## config.mk

```make
export PLATFORM = asap7
export DESIGN_NAME = imdct_window_apply
export DESIGN_NICKNAME = d
export VERILOG_FILES = /design/src/rtl/imdct_window_apply.sv
export SDC_FILE = /design/constraint.sdc
export NUM_CORES = 1
export LEC_CHECK = 0
export BUFFER_PORTS_ARGS = -buffer_cell BUFx2_ASAP7_75t_R
export CORE_MARGIN = 0.5
export CORE_UTILIZATION = 42
export CORNER = TC
export DETAILED_ROUTE_END_ITERATION = 7
export HOLD_SLACK_MARGIN = 5.0
export PLACE_DENSITY = 0.65
export SLEW_MARGIN = 0
export SYNTH_ARGS = -nofsm -noshare
export SYNTH_HDL_FRONTEND = slang
export SYNTH_SLANG_ARGS = --single-unit
```

## constraint.sdc

```tcl
# times in ps, capacitances in fF
create_clock -name clk -period 3440 [get_ports clk]
set_input_delay 1032 -clock clk [delete_from_list [all_inputs] [get_ports clk]]
set_output_delay 1032 -clock clk [all_outputs]
set_load 2 [all_outputs]
```

## src/rtl/imdct_window_apply.sv

```systemverilog
`default_nettype none
// ============================================================================
// Module   : imdct_window_apply
// Purpose  : Multiplies IMDCT output samples by sine-window ROM coefficients,
//            rounding half-up and saturating to the sample width.
// Revision : 1.0 - initial release
// ============================================================================
module imdct_window_apply #(
    parameter int SAMPLE_W = 24,
    parameter int COEF_W   = 18
) (
    input  logic                       clk,
    input  logic                       reset,
    input  logic                       start,
    input  logic [1:0]                 block_type,
    output logic                       busy,
    input  logic                       in_valid,
    output logic                       in_ready,
    input  logic signed [SAMPLE_W-1:0] in_sample,
    output logic                       out_valid,
    input  logic                       out_ready,
    output logic signed [SAMPLE_W-1:0] out_sample,
    output logic                       out_last,
    output logic                       rom_enable,
    output logic [1:0]                 rom_window,
    output logic [5:0]                 rom_n,
    input  logic signed [COEF_W-1:0]   rom_data
);

    localparam logic [1:0] c_ST_IDLE = 2'd0;
    localparam logic [1:0] c_ST_LOAD = 2'd1;
    localparam logic [1:0] c_ST_MUL  = 2'd2;
    localparam logic [1:0] c_ST_OUT  = 2'd3;

    localparam int c_PROD_W = SAMPLE_W + COEF_W;
    localparam int c_FRAC   = COEF_W - 1;

    localparam logic signed [c_PROD_W-1:0] c_HALF =
        {{(c_PROD_W-c_FRAC){1'b0}}, 1'b1, {(c_FRAC-1){1'b0}}};
    localparam logic signed [c_PROD_W-1:0] c_MAX =
        {{(c_PROD_W-SAMPLE_W+1){1'b0}}, {(SAMPLE_W-1){1'b1}}};
    localparam logic signed [c_PROD_W-1:0] c_MIN = ~c_MAX;

    logic [1:0]                 r_state;
    logic [1:0]                 w_next;
    logic [1:0]                 r_type;
    logic [5:0]                 r_n;
    logic signed [SAMPLE_W-1:0] r_samp;
    logic signed [SAMPLE_W-1:0] r_out;
    logic                       r_last;
    logic [5:0]                 w_last_idx;

    logic signed [c_PROD_W-1:0] w_prod;
    logic signed [c_PROD_W-1:0] w_sum;
    logic signed [c_PROD_W-1:0] w_rnd;
    logic signed [SAMPLE_W-1:0] w_sat;

    logic w_busy;
    logic w_in_ready;
    logic w_out_valid;

    // Short windows cover 12 samples, every other type covers 36.
    assign w_last_idx = (r_type == 2'd2) ? 6'd11 : 6'd35;

    always_ff @(posedge clk) begin
        if (reset) begin
            r_state <= c_ST_IDLE;
        end else begin
            r_state <= w_next;
        end
    end

    always_comb begin
        w_next = r_state;
        case (r_state)
            c_ST_IDLE: if (start)     w_next = c_ST_LOAD;
            c_ST_LOAD: if (in_valid)  w_next = c_ST_MUL;
            c_ST_MUL:                 w_next = c_ST_OUT;
            c_ST_OUT: begin
                if (out_ready) begin
                    w_next = r_last ? c_ST_IDLE : c_ST_LOAD;
                end
            end
            default:                  w_next = c_ST_IDLE;
        endcase
    end

    always_comb begin
        w_busy      = 1'b0;
        w_in_ready  = 1'b0;
        w_out_valid = 1'b0;
        case (r_state)
            c_ST_IDLE: ;
            c_ST_LOAD: begin
                w_busy     = 1'b1;
                w_in_ready = 1'b1;
            end
            c_ST_MUL:  w_busy = 1'b1;
            c_ST_OUT: begin
                w_busy      = 1'b1;
                w_out_valid = 1'b1;
            end
            default: ;
        endcase
    end

    // rom_data arrives in MUL, one cycle after the read strobe in LOAD.
    always_comb begin
        w_prod = c_PROD_W'(r_samp) * c_PROD_W'(rom_data);
        w_sum  = w_prod + c_HALF;
        w_rnd  = w_sum >>> c_FRAC;
        if (w_rnd > c_MAX) begin
            w_sat = {1'b0, {(SAMPLE_W-1){1'b1}}};
        end else if (w_rnd < c_MIN) begin
            w_sat = {1'b1, {(SAMPLE_W-1){1'b0}}};
        end else begin
            w_sat = w_rnd[SAMPLE_W-1:0];
        end
    end

    always_ff @(posedge clk) begin
        if (reset) begin
            r_type <= 2'd0;
            r_n    <= 6'd0;
            r_samp <= '0;
            r_out  <= '0;
            r_last <= 1'b0;
        end else begin
            case (r_state)
                c_ST_IDLE: begin
                    if (start) begin
                        r_type <= block_type;
                        r_n    <= 6'd0;
                    end
                end
                c_ST_LOAD: begin
                    if (in_valid) begin
                        r_samp <= in_sample;
                    end
                end
                c_ST_MUL: begin
                    r_out  <= w_sat;
                    r_last <= (r_n == w_last_idx);
                end
                c_ST_OUT: begin
                    if (out_ready && !r_last) begin
                        r_n <= r_n + 6'd1;
                    end
                end
                default: ;
            endcase
        end
    end

    assign busy       = w_busy;
    assign in_ready   = w_in_ready;
    assign out_valid  = w_out_valid;
    assign out_sample = r_out;
    assign out_last   = r_last & w_out_valid;
    assign rom_enable = in_valid & w_in_ready;
    assign rom_window = r_type;
    assign rom_n      = r_n;

endmodule
`default_nettype wire

```

==> summary.md, run 1 <==
| Metric | Value |
|---|---|
| Leak | around 240 nW |
| WHS Path Cells | 1 |
| CTS Buf Count | 9 |
| Worst Path Arrival | around 1300 ps |
| Reg clk slew, reported paths | between 15 and 20 ps |
| PnR Total Power | about 0.00047 W |
| GR Util All Layers | about a tenth |
| Power per cell area | between 1500 and 2000 nW/um^2 |
| Ys async rst share | 0% |
| Routed Antenna Nets | 0 |
| Slowest cell delay on critical path | roughly 110 ps |
| Finished Core Util | 43.3% |
| Inst Count DP | around 2600 |
| Worst reg2reg path depth | 21 |
| Largest net degree at the start of global routing | 32 |
| Net count, final | between 2000 and 3000 |
| Number of global-route vias before repair | about 18000 |
| Comb pwr share | ~91% |
| Die width | 26.0 microns |
| Synthesized net count | 2851 |
| Worst path cell trace | BUFx2 -> NAND2x1 -> INVx1 -> BUFx2 |
| WP data required | between 2000 and 2500 ps |
| Commonest non-fill, non-tap cells in the layout | 677 x INVx1, 422 x AND2x2, 375 x FAx1 |
| Post-CTS sizing | 0 |
| Flop pwr share | 5.2% |
| R2R Path Start | r_samp[23] |
| Status | completed |
| CTS Sinks | between 50 and 60 |
| Ports | 86 |
| Worst Skew | 4.10 ps |
| M2 WL | 2050 microns |
| Commonest non-fill, non-tap cell in the layout | INVx1 |
| Class of the worst hold path | reg2reg |
| Max stage delay cell, worst path | NAND2x1 |
| Synth warn | 1 |
| Final non-filler cell total | around 2600 |
| Crit-path max FO | 26 |
| Overflow after GRT | 0 |
| CP Buf/Inv Count | 3 |
| Worst slew pin tran | around 240 ps |
| Num rows | 92 |
| Synth Flop Type | DFFHQNx1 |
| Hold_buf cts | 0 |
| Area leader, netlist | FAx1 |
| Slew Viols, Final | 0 |
| Crit path depth | 4 |
| DR WL/cell | ~2.1 microns |
| Max clock buf depth | 2 |
| Max-capacitance violation count | 0 |
| M3 wire length | roughly 2700 microns |
| Tcrit/Tclk final | 66.4% |
| Detailed Route WL | 5480 microns |
| Mapped cell area | between 200 and 300 sq um |
| Die H | 26.0 microns |
| CTS H-tree depth | 3 |
| Fin Hold WS | between 60 and 70 ps |
| Die Area | between 600 and 700 sq um |
| DRC violation total after the first TritonRoute iteration | 451 |
| Worst Setup SP | in_valid |
| Post-Synthesis Cells | 2427 |
| Routed vias/inst | 6.83 |
| R2r setup slk | ~2200 ps |
| Mapped Avg Cell Area | between 0.1 and 0.15 sq um |
| Switching power | around 0.00024 W |
| Setup violators final | 0 |
| Netlist cell types | 40 |
| RSZ-0062 raised after global routing | false |
| Start point of the worst hold path | out_sample[17] |
| FF-to-FF End | out_sample[2] |
| Worst Setup Path Type | in2out |
| Slew Limit Headroom | 25.6% |
| Std-Cell Core Area | 620 sq um |
| Peak supply drop | approximately 0.00085 V |
| Placer Congestion | roughly 0.59 |
| Layout cell share with drive strength beyond 1 | between 30% and 40% |
| CP dominant cell by count | BUFx2 |
| DP HPWL | around 4500 microns |
| Worst setup SP type | input port |
| # port buffers | 85 |
| CP endpoint kind | primary output |
| Sw Ratio | about half |
| Top post-synthesis cells by area | FAx1 29%, AND2x2 14%, INVx1 11%, XNOR2x2 6.7%, DFFHQNx1 6.6% |
| Setup bufs post-CTS | 0 |
| Internal power | between 0.0002 and 0.00025 W |
| Seq cells post-synth | 59 |
| Clock power share | approximately 4.4% |
| Peak Freq | roughly 440 MHz |
| Root Driver | BUFx8 |
| Ant. Diodes | 0 |
| Synth top area share | between 20% and 30% |
| TNS Setup | 0 ps |
| WHS Endpoint | out_sample[17] |
| Fin. Hold Viols | 0 |
| Synth-to-Final Area Change | 2.17% |
| Vias | between 15000 and 20000 |
| M4 wire length | 670 microns |
| Post-layout min period | between 2000 and 2500 ps |
| First-pass GRT wire length | 8960 microns |
| TritonCTS clock tree | done |
| Cell family with most CP delay | simple AND/OR/NAND/NOR gates |
| Residual DRC | 0 |
| Initial DRT Pass Iterations | 4 |
| Sequential cell area fraction in the yosys report | 6.55% |
| Initial Util | a little over two fifths |
| Clock latency on the worst-skew pair | 57 ps |
[routing by layer]
layer | up-vias | GRT usage (%) | share of wire (%)
M1 | 6282 | - | -
M2 | 10300 | 25.1 | 37
M3 | 1160 | 20.5 | 49
M4 | 70 | 3.06 | 12
M5 | 0 | 1.26 | 1.5
M6 | 0 | 0 | 0
M7 | - | 0 | 0
[flip-flops by register name (all words and copies together) (netlist names)]
signal      flops
out_sample     24
r_last          1
r_samp         24
r_state         2
rom_n           6
rom_window      2
[worst max path at each step]
| stage | to | slack, ps |
|---|---|---|
| CTS | rom_enable | 1158 |
| detailed placement | rom_enable | 1158 |
| floorplan | rom_enable | 1330 |
| finish | rom_enable | 1155 |
| global route | rom_enable | 1140 |
| global placement | rom_enable | 1161 |
[cell usage after synthesis (all sizes together), types with 12 or more instances]
cell,number
OR2,40
OR3,30
AO21,78
DFFHQN,59
AND3,41
AOI21,12
OAI21,14
OA211,48
INV,679
OA21,38
BUF,109
FA,375
AOI221,22
XOR2,82
MAJ,66
NAND2,93
XNOR2,111
NOR2,55
AND2,422
[power groups by stage]
stage                     Clock [W]  Sequential, W  Combinational, W
after global routing      0.0000218      0.0000245          0.000451
final                     0.0000208      0.0000245          0.000429
after floorplan                   0      0.0000246          0.000393
after CTS                 0.0000212      0.0000245          0.000430
after detailed placement          0      0.0000251          0.000430
after global placement            0      0.0000251          0.000426
[per-stage QoR]
stage                     area [sq um]  worst slack (ps)
after floorplan                    263              1330
after global placement             266              1161
after detailed placement           266              1158
after CTS                          268              1158
after global routing               268              1140
final                              268              1155
[logic make-up (layout without fill, tap and decap cells)]
logic type / after synthesis / count (layout) / share of synthesized area [%]
adder cells (fa/ha/maj): 441 / 441 / 32.5
AND/OR/NAND/NOR: 707 / 707 / 23.9
flip-flops: 59 / 59 / 6.55
buffers and inverters: 788 / 781 / 14.6
XOR/XNOR: 193 / 193 / 11.8
AO/OA/AOI/OAI: 239 / 239 / 10.8
[cell type report]
cell class,instances,area [sq um]
Inverter,679,29.7
Sequential cell,59,17.2
Tap cell,184,5.37
Timing Repair Buffer,86,6.28
Clock buffer,10,1.78
Fill cell,3128,351
Multi-Input combinational cell,1580,207
Clock inverter,6,0.773
(Power assumes the default switching activity.)
==> run 2, diff against run 1 <==
--- a/config.mk
+++ b/config.mk
@@ -5,6 +5,7 @@
 export SDC_FILE = /design/constraint.sdc
 export NUM_CORES = 1
 export LEC_CHECK = 0
+export ABC_AREA = 1
 export BUFFER_PORTS_ARGS = -buffer_cell BUFx2_ASAP7_75t_R
 export CORE_MARGIN = 0.5
 export CORE_UTILIZATION = 42
==> constraint.sdc (replaced) <==
# times in ps, capacitances in fF
create_clock -name clk -period 2290 [get_ports clk]
set_input_delay 687 -clock clk [delete_from_list [all_inputs] [get_ports clk]]
set_output_delay 687 -clock clk [all_outputs]
set_load 2 [all_outputs]
==> run 2 against run 1 <==
Effect of this change: cell count increased by 3.8%; critical path type is now in2reg; sequential power increased by 79%; largest cell class unchanged; global-route usage increased by 0.79 points.
==> summary.md, run 2 <==
| Metric | Value |
|---|---|
| Status | completed |
| Synth-to-Final Area Change | 2.52% |
| FF+latch area | around 17 sq um |
| CP endpoint kind | flop |
| Leak | approximately 220 nW |
| Seq cells post-synth | slightly below 60 |
| Max-capacitance violation count | 0 |
| Commonest non-fill, non-tap cell in the layout | INVx1 |
| Slew Viols, Final | 0 |
| CTS H-tree depth | 3 |
| Synthesized net count | just under 3000 |
| Num rows | 92 |
| CTS Buf Count | 9 |
| M2 WL | around 2100 microns |
| Mapped Avg Cell Area | ~0.10 sq um |
| Die width | ~26 microns |
| Setup violators final | 0 |
| Worst Path Arrival | around 1900 ps |
| Clock latency on the worst-skew pair | between 50 and 60 ps |
| Crit-path max FO | 25 |
| TritonCTS clock tree | done |
| Multi-input gate area in the final layout | between 200 and 250 sq um |
| Worst setup SP type | input port |
| Most frequent cells after synthesis | 731 x INVx1, 453 x NOR2x1, 375 x FAx1 |
| Ant. Diodes | 0 |
| Worst Setup Path Type | in2reg |
| Inst Count DP | between 2000 and 3000 |
| Reg clk slew, reported paths | roughly 15 ps |
| WP data required | about 2300 ps |
| Sequential cell area fraction in the yosys report | between 6 and 7% |
| GR Util All Layers | between 10% and 20% |
| M4 wire length | 825 microns |
| Mapped cell area | between 200 and 300 sq um |
| Synth warn | 1 |
| Placer Congestion | roughly 0.62 |
| Routed vias/inst | between 6 and 7 |
| Worst slew pin tran | about 270 ps |
| Finished Core Util | 43.6% |
| Residual DRC | 0 |
| Layout cell share with drive strength beyond 1 | 19.5% |
| # port buffers | 85 |
| Die H | around 26 microns |
| Max stage delay cell, worst path | FAx1 |
| First-pass GRT wire length | approximately 9500 microns |
| Top post-synthesis cells by area | FAx1 29%, NOR2x1 15%, INVx1 12%, XOR2x2 9.7%, DFFHQNx1 6.5% |
| Power per cell area | 2910 nW/um^2 |
| Largest net degree at the start of global routing | 35 |
| Root Driver | BUFx8 |
| Worst Skew | between 4 and 5 ps |
| Peak Freq | approximately 530 MHz |
| Peak supply drop | ~0.0017 V |
| Post-CTS sizing | 0 |
| Fill cell count | just over 3000 |
| Routed Antenna Nets | 0 |
| RSZ-0062 raised after global routing | false |
| Ports | between 80 and 90 |
| Setup bufs post-CTS | 0 |
| Net count, final | roughly 3000 |
| Post-layout min period | approximately 1900 ps |
| PnR Total Power | around 0.00079 W |
| Ys async rst share | 0% |
| M3 wire length | 2910 microns |
| Std-Cell Core Area | approximately 620 sq um |
| CTS Sinks | 59 |
| Fin. Hold Viols | 0 |
| Synth top area share | a little under 30% |
| Die Area | slightly below 700 sq um |
| Overflow after GRT | 0 |
| Slew Limit Headroom | 16.4% |
| Detailed Route WL | 5900 microns |
| Initial DRT Pass Iterations | 4 |
| Initial Util | between 40% and 50% |
| Hold_buf cts | 0 |
| DP HPWL | 5000 microns |
| Number of global-route vias before repair | between 15000 and 20000 |
| DRC violation total after the first TritonRoute iteration | 501 |
| Commonest non-fill, non-tap cells in the layout | 731 x INVx1, 453 x NOR2x1, 375 x FAx1 |
| Tcrit/Tclk final | 81.7% |
| CP dominant cell by count | INVx1 |
| Vias | roughly 18000 |
| Netlist cell types | 39 |
| Slowest cell delay on critical path | about 130 ps |
| TNS Setup | 0 ps |
| DR WL/cell | between 2 and 2.5 microns |
| Max clock buf depth | 2 |
| Synth Flop Type | DFFHQNx1 |
| Post-Synthesis Cells | 2521 |
| Class of the worst hold path | reg2reg |
| Area leader, netlist | FAx1 |
| Final non-filler cell total | around 2700 |
| Top-count cell post-synth | INVx1 |
## run 2: cell types whose count changed in the layout (fill, tap and decap cells not counted), moves of 41 or more
| cell | previous run | this run |
|---|---|---|
| NOR2x1 | 55 | 453 |
| AND2x2 | 422 | 124 |
| XNOR2x2 | 110 | 24 |
| XOR2x2 | 82 | 159 |
| MAJx2 | 66 | 4 |
| INVx1 | 677 | 731 |
| AOI21x1 | 12 | 62 |
| OAI21x1 | 14 | 55 |
## run 2: area by class of cell
type | count | share of cell area, %
multi-input combinational | 1603 | 75.8
inverter | 744 | 12.1
clock inverter | 5 | 0.183
tap | 184 | 1.98
timing repair buffer | 97 | 2.72
sequential | 59 | 6.36
clock buffer | 11 | 0.819
## run 2: kinds of logic (layout without fill, tap and decap cells)
group | after synthesis | in the layout | synth area share [%]
xor gates and xnor gates | 186 | 186 | 11.3
adders and majority gates | 379 | 379 | 29.2
DFF | 59 | 59 | 6.52
and+or+nand+nor | 741 | 741 | 25.3
AOI/OAI and AO/OA | 297 | 297 | 12.0
buffers and inverters | 859 | 857 | 15.8
## run 2: worst max-delay path, delay by kind of cell
family	cells	cell delay, ps
fa+ha+maj	4	317
compound gates	4	170
xor+xnor	4	230
buf+inv	8	324
simple gates	6	154
## run 2: path summary, 6_finish.rpt
| kind | slack [ps] | start | depth (start not counted) | to |
|---|---|---|---|---|
| max | 420 | rom_data[4] | 26 | out_sample[21] |
| min | 67 | out_sample[15] | 2 | out_sample[15] |
| max reg2reg | 988 | r_samp[23] | 27 | out_sample[21] |
| min reg2reg | 67 | out_sample[15] | 2 | out_sample[15] |
## run 2: where the power goes
group / switching (W) / total (W) / internal [W]
clock: 0.0000143 / 0.0000351 / 0.0000208
combinational: 0.000402 / 0.000708 / 0.000305
sequential: 0.00000912 / 0.0000439 / 0.0000348
total: 0.000426 / 0.000787 / 0.000361
## run 2: per-layer routing
layer	part of all wire, %	vias up	GRT usage, %
M5	0.97	5	0.970
M7	0	-	0
M2	35	10700	27.0
M6	0.34	0	0
M4	14	69	3.38
M3	49	1300	22.3
M1	-	6424	-
## run 2: stage by stage
step | cell area (sq um) | hold WS (ps) | worst slack, ps
6_report | 271 | 66.6 | 420
5_1_grt | 271 | 70.1 | 376
4_1_cts | 271 | 67.2 | 431
3_5_place_dp | 268 | 66.7 | 364
3_3_place_gp | 268 | 66.9 | 393
2_1_floorplan | 264 | 64.3 | 614
